<file path="config.mk">
export PLATFORM = ihp-sg13g2
export DESIGN_NAME = ble_encoder_arbiter
export DESIGN_NICKNAME = d
export VERILOG_FILES = /design/src/rtl/ble_arb_pkg.sv /design/src/rtl/rr_arbiter_2.sv /design/src/rtl/ble_encoder_arbiter.sv
export SDC_FILE = /design/constraint.sdc
export NUM_CORES = 1
export LEC_CHECK = 0
export ABC_AREA = 1
export ABC_CLOCK_PERIOD_IN_PS = 800
export BUFFER_PORTS_ARGS = -buffer_cell sg13g2_buf_4
export CAP_MARGIN = 10
export CORE_MARGIN = 25
export CORE_UTILIZATION = 30
export DETAILED_ROUTE_END_ITERATION = 10
export PLACE_DENSITY = 0.64
export SLEW_MARGIN = 20
export SYNTH_ARGS = -nofsm -noshare
export SYNTH_HDL_FRONTEND = slang
export SYNTH_HIERARCHICAL = 1
export SYNTH_SLANG_ARGS = --single-unit
</file>
<file path="constraint.sdc">
create_clock -name clk -period 0.8 [get_ports clk]
set_input_delay 0.08 -clock clk [delete_from_list [all_inputs] [get_ports clk]]
set_output_delay 0.08 -clock clk [all_outputs]
set_load 0.02 [all_outputs]
</file>
<file path="src/rtl/ble_arb_pkg.sv">
// Shared types and defaults for the BLE encoder arbiter.
// State encoding, command codes and default bus widths.
package ble_arb_pkg;

  typedef enum logic [1:0] {
    IDLE  = 2'd0,
    START = 2'd1,
    WAIT  = 2'd2,
    DONE  = 2'd3
  } arb_state_t;

  localparam logic [3:0] BLE_CMD_TX = 4'h1;

  localparam int ARB_DATA_W  = 32;
  localparam int ARB_CMD_W   = 4;
  localparam int ARB_ENC_W   = 144;
  localparam int ARB_TMO_CYC = 1024;

  // Counter width able to hold cycles-1.
  function automatic int tmo_w(input int cycles);
    return (cycles > 2) ? $clog2(cycles) : 1;
  endfunction

endpackage

</file>
<file path="src/rtl/rr_arbiter_2.sv">
// Two-way round-robin grant: req0/req1/last_grant in,
// grant_valid/grant_idx out (combinational).
module rr_arbiter_2 (
  input  logic req0,
  input  logic req1,
  input  logic last_grant,
  output logic grant_valid,
  output logic grant_idx
);

  assign grant_valid = req0 | req1;

  always_comb begin
    grant_idx = 1'b0;
    unique case (1'b1)
      (req0 & req1):  grant_idx = ~last_grant;
      (req0 & ~req1): grant_idx = 1'b0;
      (~req0 & req1): grant_idx = 1'b1;
      default:        grant_idx = 1'b0;
    endcase
  end

endmodule

</file>
<file path="src/rtl/ble_encoder_arbiter.sv">
// Shares one bluetooth_encoder between host-rx (req0) and
// device-rx (req1) paths with round-robin arbitration.
// Ports: clk, reset (async, active-low); reqN/reqN_data/
// reqN_cmd in, doneN/rsp_data/rsp_error/busy out; enc_*
// drive/observe the encoder start/done handshake.
// Build option: BLE_ARB_TIMEOUT_EN enables a WAIT-state
// watchdog of TIMEOUT_CYCLES that aborts with rsp_error.
module ble_encoder_arbiter
  import ble_arb_pkg::*;
#(
  parameter int DATA_W         = ARB_DATA_W,
  parameter int CMD_W          = ARB_CMD_W,
  parameter int ENC_W          = ARB_ENC_W,
  parameter int TIMEOUT_CYCLES = ARB_TMO_CYC
) (
  input  logic              clk,
  input  logic              reset,
  input  logic              req0,
  input  logic [DATA_W-1:0] req0_data,
  input  logic [CMD_W-1:0]  req0_cmd,
  input  logic              req1,
  input  logic [DATA_W-1:0] req1_data,
  input  logic [CMD_W-1:0]  req1_cmd,
  output logic              done0,
  output logic              done1,
  output logic [ENC_W-1:0]  rsp_data,
  output logic              rsp_error,
  output logic              busy,
  output logic [DATA_W-1:0] enc_input_data,
  output logic [CMD_W-1:0]  enc_cmd,
  output logic              enc_start,
  input  logic              enc_done,
  input  logic [ENC_W-1:0]  enc_output_data
);

  arb_state_t state;
  arb_state_t state_n;

  logic last_grant;
  logic grant_idx;
  logic arb_valid;
  logic arb_idx;
  logic enc_done_q;
  logic done_rise;
  logic tmo_hit;

  rr_arbiter_2 u_arb (
    .req0        (req0),
    .req1        (req1),
    .last_grant  (last_grant),
    .grant_valid (arb_valid),
    .grant_idx   (arb_idx)
  );

  // A done level left over from an earlier job
  // must not complete the current one.
  assign done_rise = enc_done & ~enc_done_q;

`ifdef BLE_ARB_TIMEOUT_EN
  localparam int TW = tmo_w(TIMEOUT_CYCLES);
  localparam logic [TW-1:0] TMO_LAST =
    TW'(TIMEOUT_CYCLES - 1);

  logic [TW-1:0] tmo_cnt;

  // Cleared in START so it reads 0 on the first WAIT cycle.
  always_ff @(posedge clk or negedge reset) begin
    if (!reset) begin
      tmo_cnt <= '0;
    end else if (state == START) begin
      tmo_cnt <= '0;
    end else if (state == WAIT) begin
      tmo_cnt <= tmo_cnt + 1'b1;
    end
  end

  assign tmo_hit = (state == WAIT) && (tmo_cnt == TMO_LAST);
`else
  assign tmo_hit = 1'b0;
`endif

  always_ff @(posedge clk or negedge reset) begin
    if (!reset) begin
      state <= IDLE;
    end else begin
      state <= state_n;
    end
  end

  always_comb begin
    state_n = state;
    unique case (state)
      IDLE:    if (arb_valid) state_n = START;
      START:   state_n = WAIT;
      WAIT:    if (done_rise || tmo_hit) state_n = DONE;
      DONE:    state_n = IDLE;
      default: state_n = IDLE;
    endcase
  end

  always_comb begin
    enc_start = 1'b0;
    done0     = 1'b0;
    done1     = 1'b0;
    busy      = 1'b0;
    unique case (state)
      IDLE:  busy = 1'b0;
      START: begin
        busy      = 1'b1;
        enc_start = 1'b1;
      end
      WAIT:  busy = 1'b1;
      DONE: begin
        busy  = 1'b1;
        done0 = ~grant_idx;
        done1 = grant_idx;
      end
      default: busy = 1'b0;
    endcase
  end

  always_ff @(posedge clk or negedge reset) begin
    if (!reset) begin
      enc_done_q     <= 1'b0;
      last_grant     <= 1'b1;
      grant_idx      <= 1'b0;
      enc_input_data <= '0;
      enc_cmd        <= '0;
      rsp_data       <= '0;
      rsp_error      <= 1'b0;
    end else begin
      enc_done_q <= enc_done;
      unique case (state)
        IDLE: begin
          if (arb_valid) begin
            grant_idx      <= arb_idx;
            enc_input_data <= arb_idx ? req1_data : req0_data;
            enc_cmd        <= arb_idx ? req1_cmd : req0_cmd;
          end
        end
        WAIT: begin
          // A real completion beats a same-cycle expiry.
          if (done_rise) begin
            rsp_data  <= enc_output_data;
            rsp_error <= 1'b0;
          end else if (tmo_hit) begin
            rsp_data  <= '0;
            rsp_error <= 1'b1;
          end
        end
        DONE: last_grant <= grant_idx;
        default: ;
      endcase
    end
  end

endmodule

</file>
==> results of run 1 <==
-- per-layer routing --
layer / GRT usage [%] / up-vias / routed length, µm
Metal1: - / 4721 / -
Metal2: 24.0 / 4740 / 33300
Metal3: 14.8 / 326 / 25100
Metal4: 0.589 / 2 / 3210
Metal5: 0 / - / 1
-- Yosys cell counts --
| cell type | count |
|---|---|
| sg13g2_buf_2 | 34 |
| sg13g2_inv_4 | 1 |
| sg13g2_nor2_2 | 1 |
| sg13g2_dfrbpq_1 | 185 |
| sg13g2_buf_8 | 5 |
| sg13g2_nand2b_1 | 1 |
| sg13g2_nand2_2 | 55 |
| sg13g2_buf_16 | 5 |
| sg13g2_nor2b_1 | 3 |
| sg13g2_nor2_1 | 3 |
| sg13g2_nor3_1 | 1 |
| sg13g2_inv_1 | 5 |
| sg13g2_a21oi_1 | 1 |
| sg13g2_buf_1 | 7 |
| sg13g2_nand2_1 | 456 |
| sg13g2_inv_2 | 1 |
| sg13g2_nand3_1 | 144 |
| sg13g2_a21oi_2 | 1 |
| sg13g2_tielo | 1 |
| sg13g2_buf_4 | 13 |
-- report_power, final --
part,internal (mW),switching [mW]
combinational,14.8,9.72
sequential,19.1,2.65
clock,5.96,3.15
-- state kept, by name, indices dropped and copies added (netlist names) --
register,count
enc_cmd,4
enc_done_q,1
enc_input_data,32
grant_idx,1
last_grant,1
rsp_data,144
state,2
-- critical path, stage by stage (launching register included) --
cell	delay, ns
sg13g2_dfrbpq_2	0.19
sg13g2_buf_2	0.08
sg13g2_inv_2	0.03
sg13g2_nor2_2	0.07
sg13g2_buf_8	0.14
sg13g2_buf_16	0.09
sg13g2_buf_16	0.07
sg13g2_buf_8	0.07
sg13g2_nand3_1	0.14
sg13g2_nand2_2	0.07
-- final timing paths --
| path | start | endpoint | slack (ns) | cells past startpoint |
|---|---|---|---|---|
| max in group asynchronous | reset | rsp_data[33]$_DFFE_PN0P_ | 0.45 | 3 |
| worst min register to register | rsp_data[98]$_DFFE_PN0P_ | rsp_data[98]$_DFFE_PN0P_ | 0.29 | 2 |
| min in group clk | req1 | grant_idx$_DFFE_PN0P_ | 0.06 | 6 |
| worst max-delay path | state[1]$_DFFE_PN0P_ | rsp_data[62]$_DFFE_PN0P_ | -0.28 | 9 |
| worst min-delay path | reset | enc_input_data[15]$_DFFE_PN0P_ | 0.03 | 2 |
| worst max register to register | state[1]$_DFFE_PN0P_ | rsp_data[62]$_DFFE_PN0P_ | -0.28 | 9 |
-- what timing repair did --
action / 4_1_cts / 5_1_grt
setup buffers: 41 / 16
pin swaps: 17 / 34
resized for setup: 274 / 425
hold buffers: 217 / 0
setup endpoints to repair: 217 / 324
endpoints found under the hold margin: 181 / 0
-- cell type report --
class	instances	area share [%]
inverter	7	0.168
tie	1	0.0224
timing repair buffer	833	47.2
clock buffer	49	4.63
sequential	185	28.8
multi-input combinational	666	19.1
clock inverter	7	0.117
-- kinds of logic after synthesis --
family,synth area share (%)
buffers and inverters,6.12
other,0.0474
and+or+nand+nor,34.5
DFF,59.1
AOI/OAI and AO/OA,0.154
-- layout by cell type (no fill, tap or decap) --
cell	Yosys	routed
sg13g2_dfrbpq_2	0	158
sg13g2_nor2_1	3	1
sg13g2_nor3_2	0	1
sg13g2_nor2_2	1	3
sg13g2_buf_2	34	27
sg13g2_dlygate4sd3_1	0	217
sg13g2_nor2b_2	0	2
sg13g2_buf_16	5	61
sg13g2_nand2_1	456	218
sg13g2_inv_1	5	9
sg13g2_nor2b_1	3	1
sg13g2_inv_2	1	3
sg13g2_buf_4	13	269
sg13g2_nand3_1	144	144
sg13g2_nand2_2	55	293
sg13g2_dfrbpq_1	185	27
sg13g2_tielo	1	1
sg13g2_nand2b_1	1	1
sg13g2_a21oi_1	1	1
sg13g2_buf_1	7	56
sg13g2_inv_4	1	2
sg13g2_buf_8	5	252
sg13g2_a21oi_2	1	1
==> out/summary.txt, run 1 <==
PLACEMENT
---------------------------------------------------------------------------------
# placed instances .................................................        1,428
HPWL reported at the end of detailed placement .....................    39,400 µm
Quantity of I/O buffers inserted on ports ..........................          404
RePlAce Congestion .................................................        0.616
Area after DPL .....................................................   22,700 µm²
Post-Place Setup Slack .............................................    -0.196 ns

FLOW RUN
---------------------------------------------------------------------------------
Count of max-cap constraint violations .............................            0

SYNTH
---------------------------------------------------------------------------------
FF+latch count, synth ..............................................          185
Cell area after technology mapping .................................   15,300 µm²
Nets in the synthesized netlist ....................................        1,144
Total number of yosys warnings .....................................            4
Post-synthesis sequential area ratio ...............................        59.1%
Average instance area after synthesis ..............................     16.6 µm²
Synth unique cells .................................................           20
Number of instances in the synthesized netlist .....................          923
Area contributors post-synth ....................................... sg13g2_dfrbpq_1 59%, sg13g2_nand2_1 22%, sg13g2_nand3_1 8.5%, sg13g2_nand2_2 3.9%, sg13g2_buf_2 2.0%
Share of the synthesized area in the top cell type .................        59.1%
Cell type contributing the most total cell area after synthesis .... sg13g2_dfrbpq_1

HOLD PATH
---------------------------------------------------------------------------------
Worst hold path type ...............................................  in -> async

DETAILED ROUTING
---------------------------------------------------------------------------------
Vias per inst ......................................................         5.60
Antenna violation net count after detailed routing .................            0
Routed wire per std cell ...........................................      35.2 µm
Length of the first detailed-routing pass in iterations ............            5
1st-iter DRT viols .................................................          611
Post-Route WL ......................................................    61,600 µm
Post-detailed-route DRC marker count ...............................            0
Vias ...............................................................        9,789

SETUP PATH
---------------------------------------------------------------------------------
Crit. End Element ..................................................    flip-flop
Arrival time of the worst setup path ...............................      1.33 ns
CP max FO ..........................................................            8
Critical setup path kind ...........................................   reg -> reg
Critical path launch point type ....................................    flip-flop
Data required time at the worst endpoint ...........................      1.05 ns

TIMING
---------------------------------------------------------------------------------
Slew HR ............................................................        91.0%
Final-report setup violation count .................................          187
Slew at the pin with the worst max-slew slack ......................     0.225 ns
Final setup slack of the worst path ................................    -0.276 ns
Fmax ...............................................................    0.929 GHz
Final setup skew ...................................................   0.00894 ns
Final worst path period need .......................................      1.08 ns
Setup TNS ..........................................................    -39.65 ns
Hold violation count in the final report ...........................            0
Share of the clock period used by the worst path after layout ......         135%
Number of pins exceeding their max-slew limit in the final report ..            0
Setup repair after global routing missed its margin ................          yes
Worst Hold Margin ..................................................    0.0295 ns
Max-fanout violation count .........................................            1

OUTCOME
---------------------------------------------------------------------------------
Failing checks ..................................................... fanout limit, setup timing
Status ............................................................. finished, violations left

DIE
---------------------------------------------------------------------------------
Floorplan row count ................................................           59
Core region area ...................................................   50,200 µm²
Starting density of the core .......................................        30.5%
Die X ..............................................................       276 µm
Count of boundary I/O pins .........................................          406
Die Height .........................................................       276 µm
Area enclosed by the die boundary ..................................   76,200 µm²
Tap cells ..........................................................            0

PWR
---------------------------------------------------------------------------------
Total power ........................................................      55.3 mW
Total power density per cell area ..................................  1700 nW/µm²
Leakage power figure ...............................................      1600 nW
Worst IR drop on VDD ...............................................     0.0331 V

LAYOUT
---------------------------------------------------------------------------------
Post-layout util ...................................................        64.7%
Count of antenna diodes in the layout ..............................            0
Post-route design area .............................................   32,500 µm²
Footprint of the flip-flops and latches ............................     9350 µm²
Post-synthesis to final-layout area growth .........................         112%
Share of layout cells above drive strength 1 .......................        61.3%
Combined area of the multi-input logic cells .......................     6200 µm²
Final Net Count ....................................................        1,964
Fillcell total .....................................................        2,127
Number of non-filler instances in the completed layout .............        1,748

GLOBAL ROUTE
---------------------------------------------------------------------------------
All-layer global routing usage .....................................        9.59%
Pin count of the biggest net entering global routing ...............           17
Wire length of the first global-routing pass .......................    81,800 µm
Initial antenna violation count ....................................            0
GRT overflow .......................................................            0
Vias in the first global route .....................................       10,096

CLOCK TREE
---------------------------------------------------------------------------------
Clock tree from TritonCTS ..........................................         done
CTS HTree Levels ...................................................            5
TritonCTS Buffers ..................................................           49
Clock latency of the later-clocked register in the worst-skew pair .      0.38 ns
Buffer type at the clock tree root ................................. sg13g2_buf_8
Sink Count .........................................................          185
Maximum count of clock buffers along a single path .................            3
Clock slew at reported path FFs ....................................      0.03 ns

Note: power is estimated with default switching activity, not from simulation.
==> inputs of run 2 (changes only) <==
--- a/config.mk
+++ b/config.mk
@@ -10,9 +10,9 @@
 export BUFFER_PORTS_ARGS = -buffer_cell sg13g2_buf_4
 export CAP_MARGIN = 10
 export CORE_MARGIN = 25
-export CORE_UTILIZATION = 30
+export CORE_UTILIZATION = 44
 export DETAILED_ROUTE_END_ITERATION = 10
-export PLACE_DENSITY = 0.64
+export PLACE_DENSITY = 0.86
 export SLEW_MARGIN = 20
 export SYNTH_ARGS = -nofsm -noshare
 export SYNTH_HDL_FRONTEND = slang
==> run 2 against run 1 <==
Net effect:
- the flow now stops in global routing
- area after synthesis unchanged
- synthesized cell count stayed put
==> out/summary.txt, run 2 <==
OUTCOME
------------------------------------------------------------------------------------
Status ................................................................ stopped before the end
Failed at ............................................................. global routing
First error in the log ................................................ [ERROR DPL-0033] detailed placement checks failed during check placement.

DIE
------------------------------------------------------------------------------------
Floorplan row count ...................................................           48
Die Height ............................................................       237 µm
Die X .................................................................       237 µm
Starting density of the core ..........................................        45.5%
Count of boundary I/O pins ............................................          406

SYNTH
------------------------------------------------------------------------------------
Dominant synthesized flop cell ........................................ sg13g2_dfrbpq_1
Post-synthesis compound-gate area fraction ............................       0.154%
Simple-gate portion of the synthesized area ...........................        34.5%
Post-synthesis mux area share .........................................           0%
Largest family of logic cells by synthesized area ..................... simple AND/OR/NAND/NOR gates
Cell area after technology mapping ....................................   15,300 µm²
Cell type contributing the most total cell area after synthesis ....... sg13g2_dfrbpq_1
Most frequent cells after synthesis ................................... 456 x sg13g2_nand2_1, 185 x sg13g2_dfrbpq_1, 144 x sg13g2_nand3_1, 55 x sg13g2_nand2_2, 34 x sg13g2_buf_2
Nets in the synthesized netlist .......................................        1,144
Average instance area after synthesis .................................     16.6 µm²
Cell with the most instances after synthesis .......................... sg13g2_nand2_1
Number of instances in the synthesized netlist ........................          923
Share of the synthesized area in the top cell type ....................        59.1%
Total number of yosys warnings ........................................            4
Parity-gate share of the synthesized area counting xor and xnor cells .           0%
Synth unique cells ....................................................           20
FF+latch count, synth .................................................          185
Area contributors post-synth .......................................... sg13g2_dfrbpq_1 59%, sg13g2_nand2_1 22%, sg13g2_nand3_1 8.5%, sg13g2_nand2_2 3.9%, sg13g2_buf_2 2.0%
Post-synthesis sequential area ratio ..................................        59.1%

PLACEMENT
------------------------------------------------------------------------------------
Quantity of I/O buffers inserted on ports .............................          404
RePlAce Congestion ....................................................        0.643
HPWL reported at the end of detailed placement ........................    39,100 µm

CLOCK TREE
------------------------------------------------------------------------------------
CTS HTree Levels ......................................................            5
TritonCTS Buffers .....................................................           49
Sink Count ............................................................          185
Maximum count of clock buffers along a single path ....................            3
Buffer type at the clock tree root .................................... sg13g2_buf_8

GLOBAL ROUTE
------------------------------------------------------------------------------------
Pin count of the biggest net entering global routing ..................           17
Initial antenna violation count .......................................            0

TIMING
------------------------------------------------------------------------------------
Category of the worst endpoint ........................................  output port
GRT worst endpoint ....................................................         busy

run 2: kinds of logic after synthesis:
kind of cell    Yosys count
other cells               1
buf+inv                  71
flops                   185
compound gates            2
simple gates            664
run 2: timing repair:
action                                  4_1_cts
setup buffers                                40
pin swaps                                    49
endpoints found under the setup margin      201
resized for setup                           434
hold buffers                                218
endpoints found under the hold margin       183
run 2: metrics by stage:
stage	setup WS [ns]	area (µm²)	hold WS [ns]	utilization (%)	std cells
4_1_cts	-0.185	31000	0.0443	92.0	1742
3_5_place_dp	-0.410	22500	0.182	66.8	1431
3_3_place_gp	-0.197	22500	0.181	66.8	1429
2_1_floorplan	-0.0465	15400	0.112	-	923
==> inputs of run 3 (changes only) <==
--- a/config.mk
+++ b/config.mk
@@ -6,13 +6,13 @@
 export NUM_CORES = 1
 export LEC_CHECK = 0
 export ABC_AREA = 1
-export ABC_CLOCK_PERIOD_IN_PS = 800
+export ABC_CLOCK_PERIOD_IN_PS = 1040
 export BUFFER_PORTS_ARGS = -buffer_cell sg13g2_buf_4
 export CAP_MARGIN = 10
 export CORE_MARGIN = 25
-export CORE_UTILIZATION = 44
+export CORE_UTILIZATION = 40
 export DETAILED_ROUTE_END_ITERATION = 10
-export PLACE_DENSITY = 0.86
+export PLACE_DENSITY_LB_ADDON = 0.15
 export SLEW_MARGIN = 20
 export SYNTH_ARGS = -nofsm -noshare
 export SYNTH_HDL_FRONTEND = slang
==> constraint.sdc (replaced) <==
create_clock -name clk -period 1.04 [get_ports clk]
set_input_delay 0.104 -clock clk [delete_from_list [all_inputs] [get_ports clk]]
set_output_delay 0.104 -clock clk [all_outputs]
set_load 0.02 [all_outputs]
==> run 3 against run 2 <==
Net effect:
- the flow now finishes, with violations (fanout limit)
==> out/summary.txt, run 3 (synthesis gave the netlist of run 1 again) <==
TIMING
-------------------------------------------------------------------------------------
Slew HR ................................................................        90.3%
Share of the clock period used by the worst path after layout ..........        99.6%
Slew at the pin with the worst max-slew slack ..........................     0.244 ns
Final setup skew .......................................................   0.00412 ns
Setup repair after global routing missed its margin ....................          yes
Final worst path period need ...........................................      1.04 ns
Fmax ...................................................................    0.966 GHz
Hold violation count in the final report ...............................            0
Setup TNS ..............................................................         0 ns
Max-fanout violation count .............................................            1
Final-report setup violation count .....................................            0
Number of pins exceeding their max-slew limit in the final report ......            0
Final setup slack of the worst path ....................................   0.00463 ns

CLOCK TREE
-------------------------------------------------------------------------------------
Clock tree from TritonCTS ..............................................         done
Clock slew at reported path FFs ........................................      0.03 ns
TritonCTS Buffers ......................................................           49
Clock latency of the later-clocked register in the worst-skew pair .....      0.37 ns
CTS HTree Levels .......................................................            5
Buffer type at the clock tree root ..................................... sg13g2_buf_8
Maximum count of clock buffers along a single path .....................            3
Sink Count .............................................................          185

PWR
-------------------------------------------------------------------------------------
Worst IR drop on VDD ...................................................     0.0416 V
Total power ............................................................      34.7 mW
Leakage power figure ...................................................       974 nW
Total power density per cell area ......................................  1270 nW/µm²

PLACEMENT
-------------------------------------------------------------------------------------
HPWL reported at the end of detailed placement .........................    38,400 µm
Area after DPL .........................................................   22,000 µm²
Post-Place Setup Slack .................................................  -0.00688 ns
Quantity of I/O buffers inserted on ports ..............................          404
# placed instances .....................................................        1,424
RePlAce Congestion .....................................................        0.593

DETAILED ROUTING
-------------------------------------------------------------------------------------
Vias ...................................................................        9,134
Post-Route WL ..........................................................    52,500 µm
1st-iter DRT viols .....................................................          690
Total Metal4 wirelength after detailed routing .........................      1680 µm
Antenna violation net count after detailed routing .....................            0
Routed wire per std cell ...............................................      30.8 µm
Amount of wire on Metal3 after detailed routing ........................    23,100 µm
Length of the first detailed-routing pass in iterations ................            5
Vias per inst ..........................................................         5.36
Post-detailed-route DRC marker count ...................................            0
Sum of routed wire segments on Metal2 ..................................    27,700 µm

LAYOUT
-------------------------------------------------------------------------------------
Post-synthesis to final-layout area growth .............................        78.7%
Leading cell types in the layout, fill and taps excluded ............... 453 x sg13g2_nand2_1, 416 x sg13g2_buf_4, 215 x sg13g2_dlygate4sd3_1
Count of antenna diodes in the layout ..................................            0
Share of layout cells above drive strength 1 ...........................        36.5%
Fillcell total .........................................................        1,504
Largest Register .......................................................     rsp_data
Post-route design area .................................................   27,400 µm²
Final Net Count ........................................................        1,920
Regs by FF count ....................................................... rsp_data x144, enc_input_data x32, enc_cmd x4
Number of non-filler instances in the completed layout .................        1,704
Largest register FFs ...................................................          144
Most frequent standard cell in the layout excluding fill and tap cells . sg13g2_nand2_1

DIE
-------------------------------------------------------------------------------------
Tap cells ..............................................................            0
Area enclosed by the die boundary ......................................   60,400 µm²
Die X ..................................................................       246 µm
Floorplan row count ....................................................           51
Starting density of the core ...........................................        40.8%
Count of boundary I/O pins .............................................          406
Die Height .............................................................       246 µm
Core region area .......................................................   37,600 µm²

GLOBAL ROUTE
-------------------------------------------------------------------------------------
GRT overflow ...........................................................            0
All-layer global routing usage .........................................        11.2%
Vias in the first global route .........................................        9,542
Wire length of the first global-routing pass ...........................    75,900 µm
Pin count of the biggest net entering global routing ...................           17
Initial antenna violation count ........................................            0

SETUP PATH
-------------------------------------------------------------------------------------
Critical setup path kind ...............................................   reg -> out
Data required time at the worst endpoint ...............................      0.94 ns
Crit. End Element ......................................................   output pin
CP max FO ..............................................................            4
Critical path launch point type ........................................    flip-flop
Arrival time of the worst setup path ...................................      0.93 ns

FLOW RUN
-------------------------------------------------------------------------------------
Count of max-cap constraint violations .................................            0

OUTCOME
-------------------------------------------------------------------------------------
Failing checks ......................................................... fanout limit
Status ................................................................. finished, violations left

HOLD PATH
-------------------------------------------------------------------------------------
Worst hold path type ...................................................    in -> reg

-- run 3: power breakdown --
group	internal [mW]	total, mW	switching, mW
sequential	14.1	15.5	1.34
clock	4.58	6.82	2.24
combinational	6.14	12.4	6.24
-- run 3: final timing paths --
check	start	end	slack, ns	depth (start not counted)
min in group asynchronous	reset	rsp_data[24]$_DFFE_PN0P_	0.11	2
max in group asynchronous	reset	rsp_data[7]$_DFFE_PN0P_	0.47	4
setup reg to reg	state[1]$_DFFE_PN0P_	rsp_data[28]$_DFFE_PN0P_	0.01	8
hold reg to reg	rsp_data[68]$_DFFE_PN0P_	rsp_data[68]$_DFFE_PN0P_	0.29	2
setup / recovery	state[1]$_DFFE_PN0P_	done0	0.005	4
hold / removal	req0_data[21]	enc_input_data[21]$_DFFE_PN0P_	0.03	5
-- run 3: cell type report --
cell class	count	area (µm²)	share of cell area (%)
Multi-Input combinational cell	666	5340	19.5
Tie cell	1	7.26	0.0265
Clock buffer	49	1500	5.49
Inverter	7	45.4	0.166
Sequential cell	185	9070	33.1
Clock inverter	7	38.1	0.139
Timing Repair Buffer	789	11400	41.6
-- run 3: what timing repair did --
action | CTS | global route
hold buffers | 215 | 0
setup buffers | 8 | 2
gates resized for setup | 9 | 43
pin swaps | 0 | 2
hold endpoints to repair | 180 | 0
setup endpoints to repair | 5 | 141
-- run 3: critical path: stages (launching register included) --
cell	delay, ns
sg13g2_dfrbpq_2	0.20
sg13g2_buf_8	0.08
sg13g2_nand2_2	0.08
sg13g2_nor2_2	0.10
sg13g2_buf_8	0.10
-- run 3: stage by stage --
step           utilization, %  hold WS, ns
4_1_cts                  72.2      0.00976
6_report                 72.9       0.0293
2_1_floorplan               -        0.136
3_3_place_gp             58.5        0.201
5_1_grt                  72.9       0.0310
3_5_place_dp             58.5        0.202
-- run 3: routing by layer --
layer   share of wire (%)  GRT usage, %  up-vias
Metal1                  -             -     4623
Metal2                 53          27.8     4286
Metal3                 44          17.5      225
Metal4                3.2         0.438        0
Metal5                  0             0        -
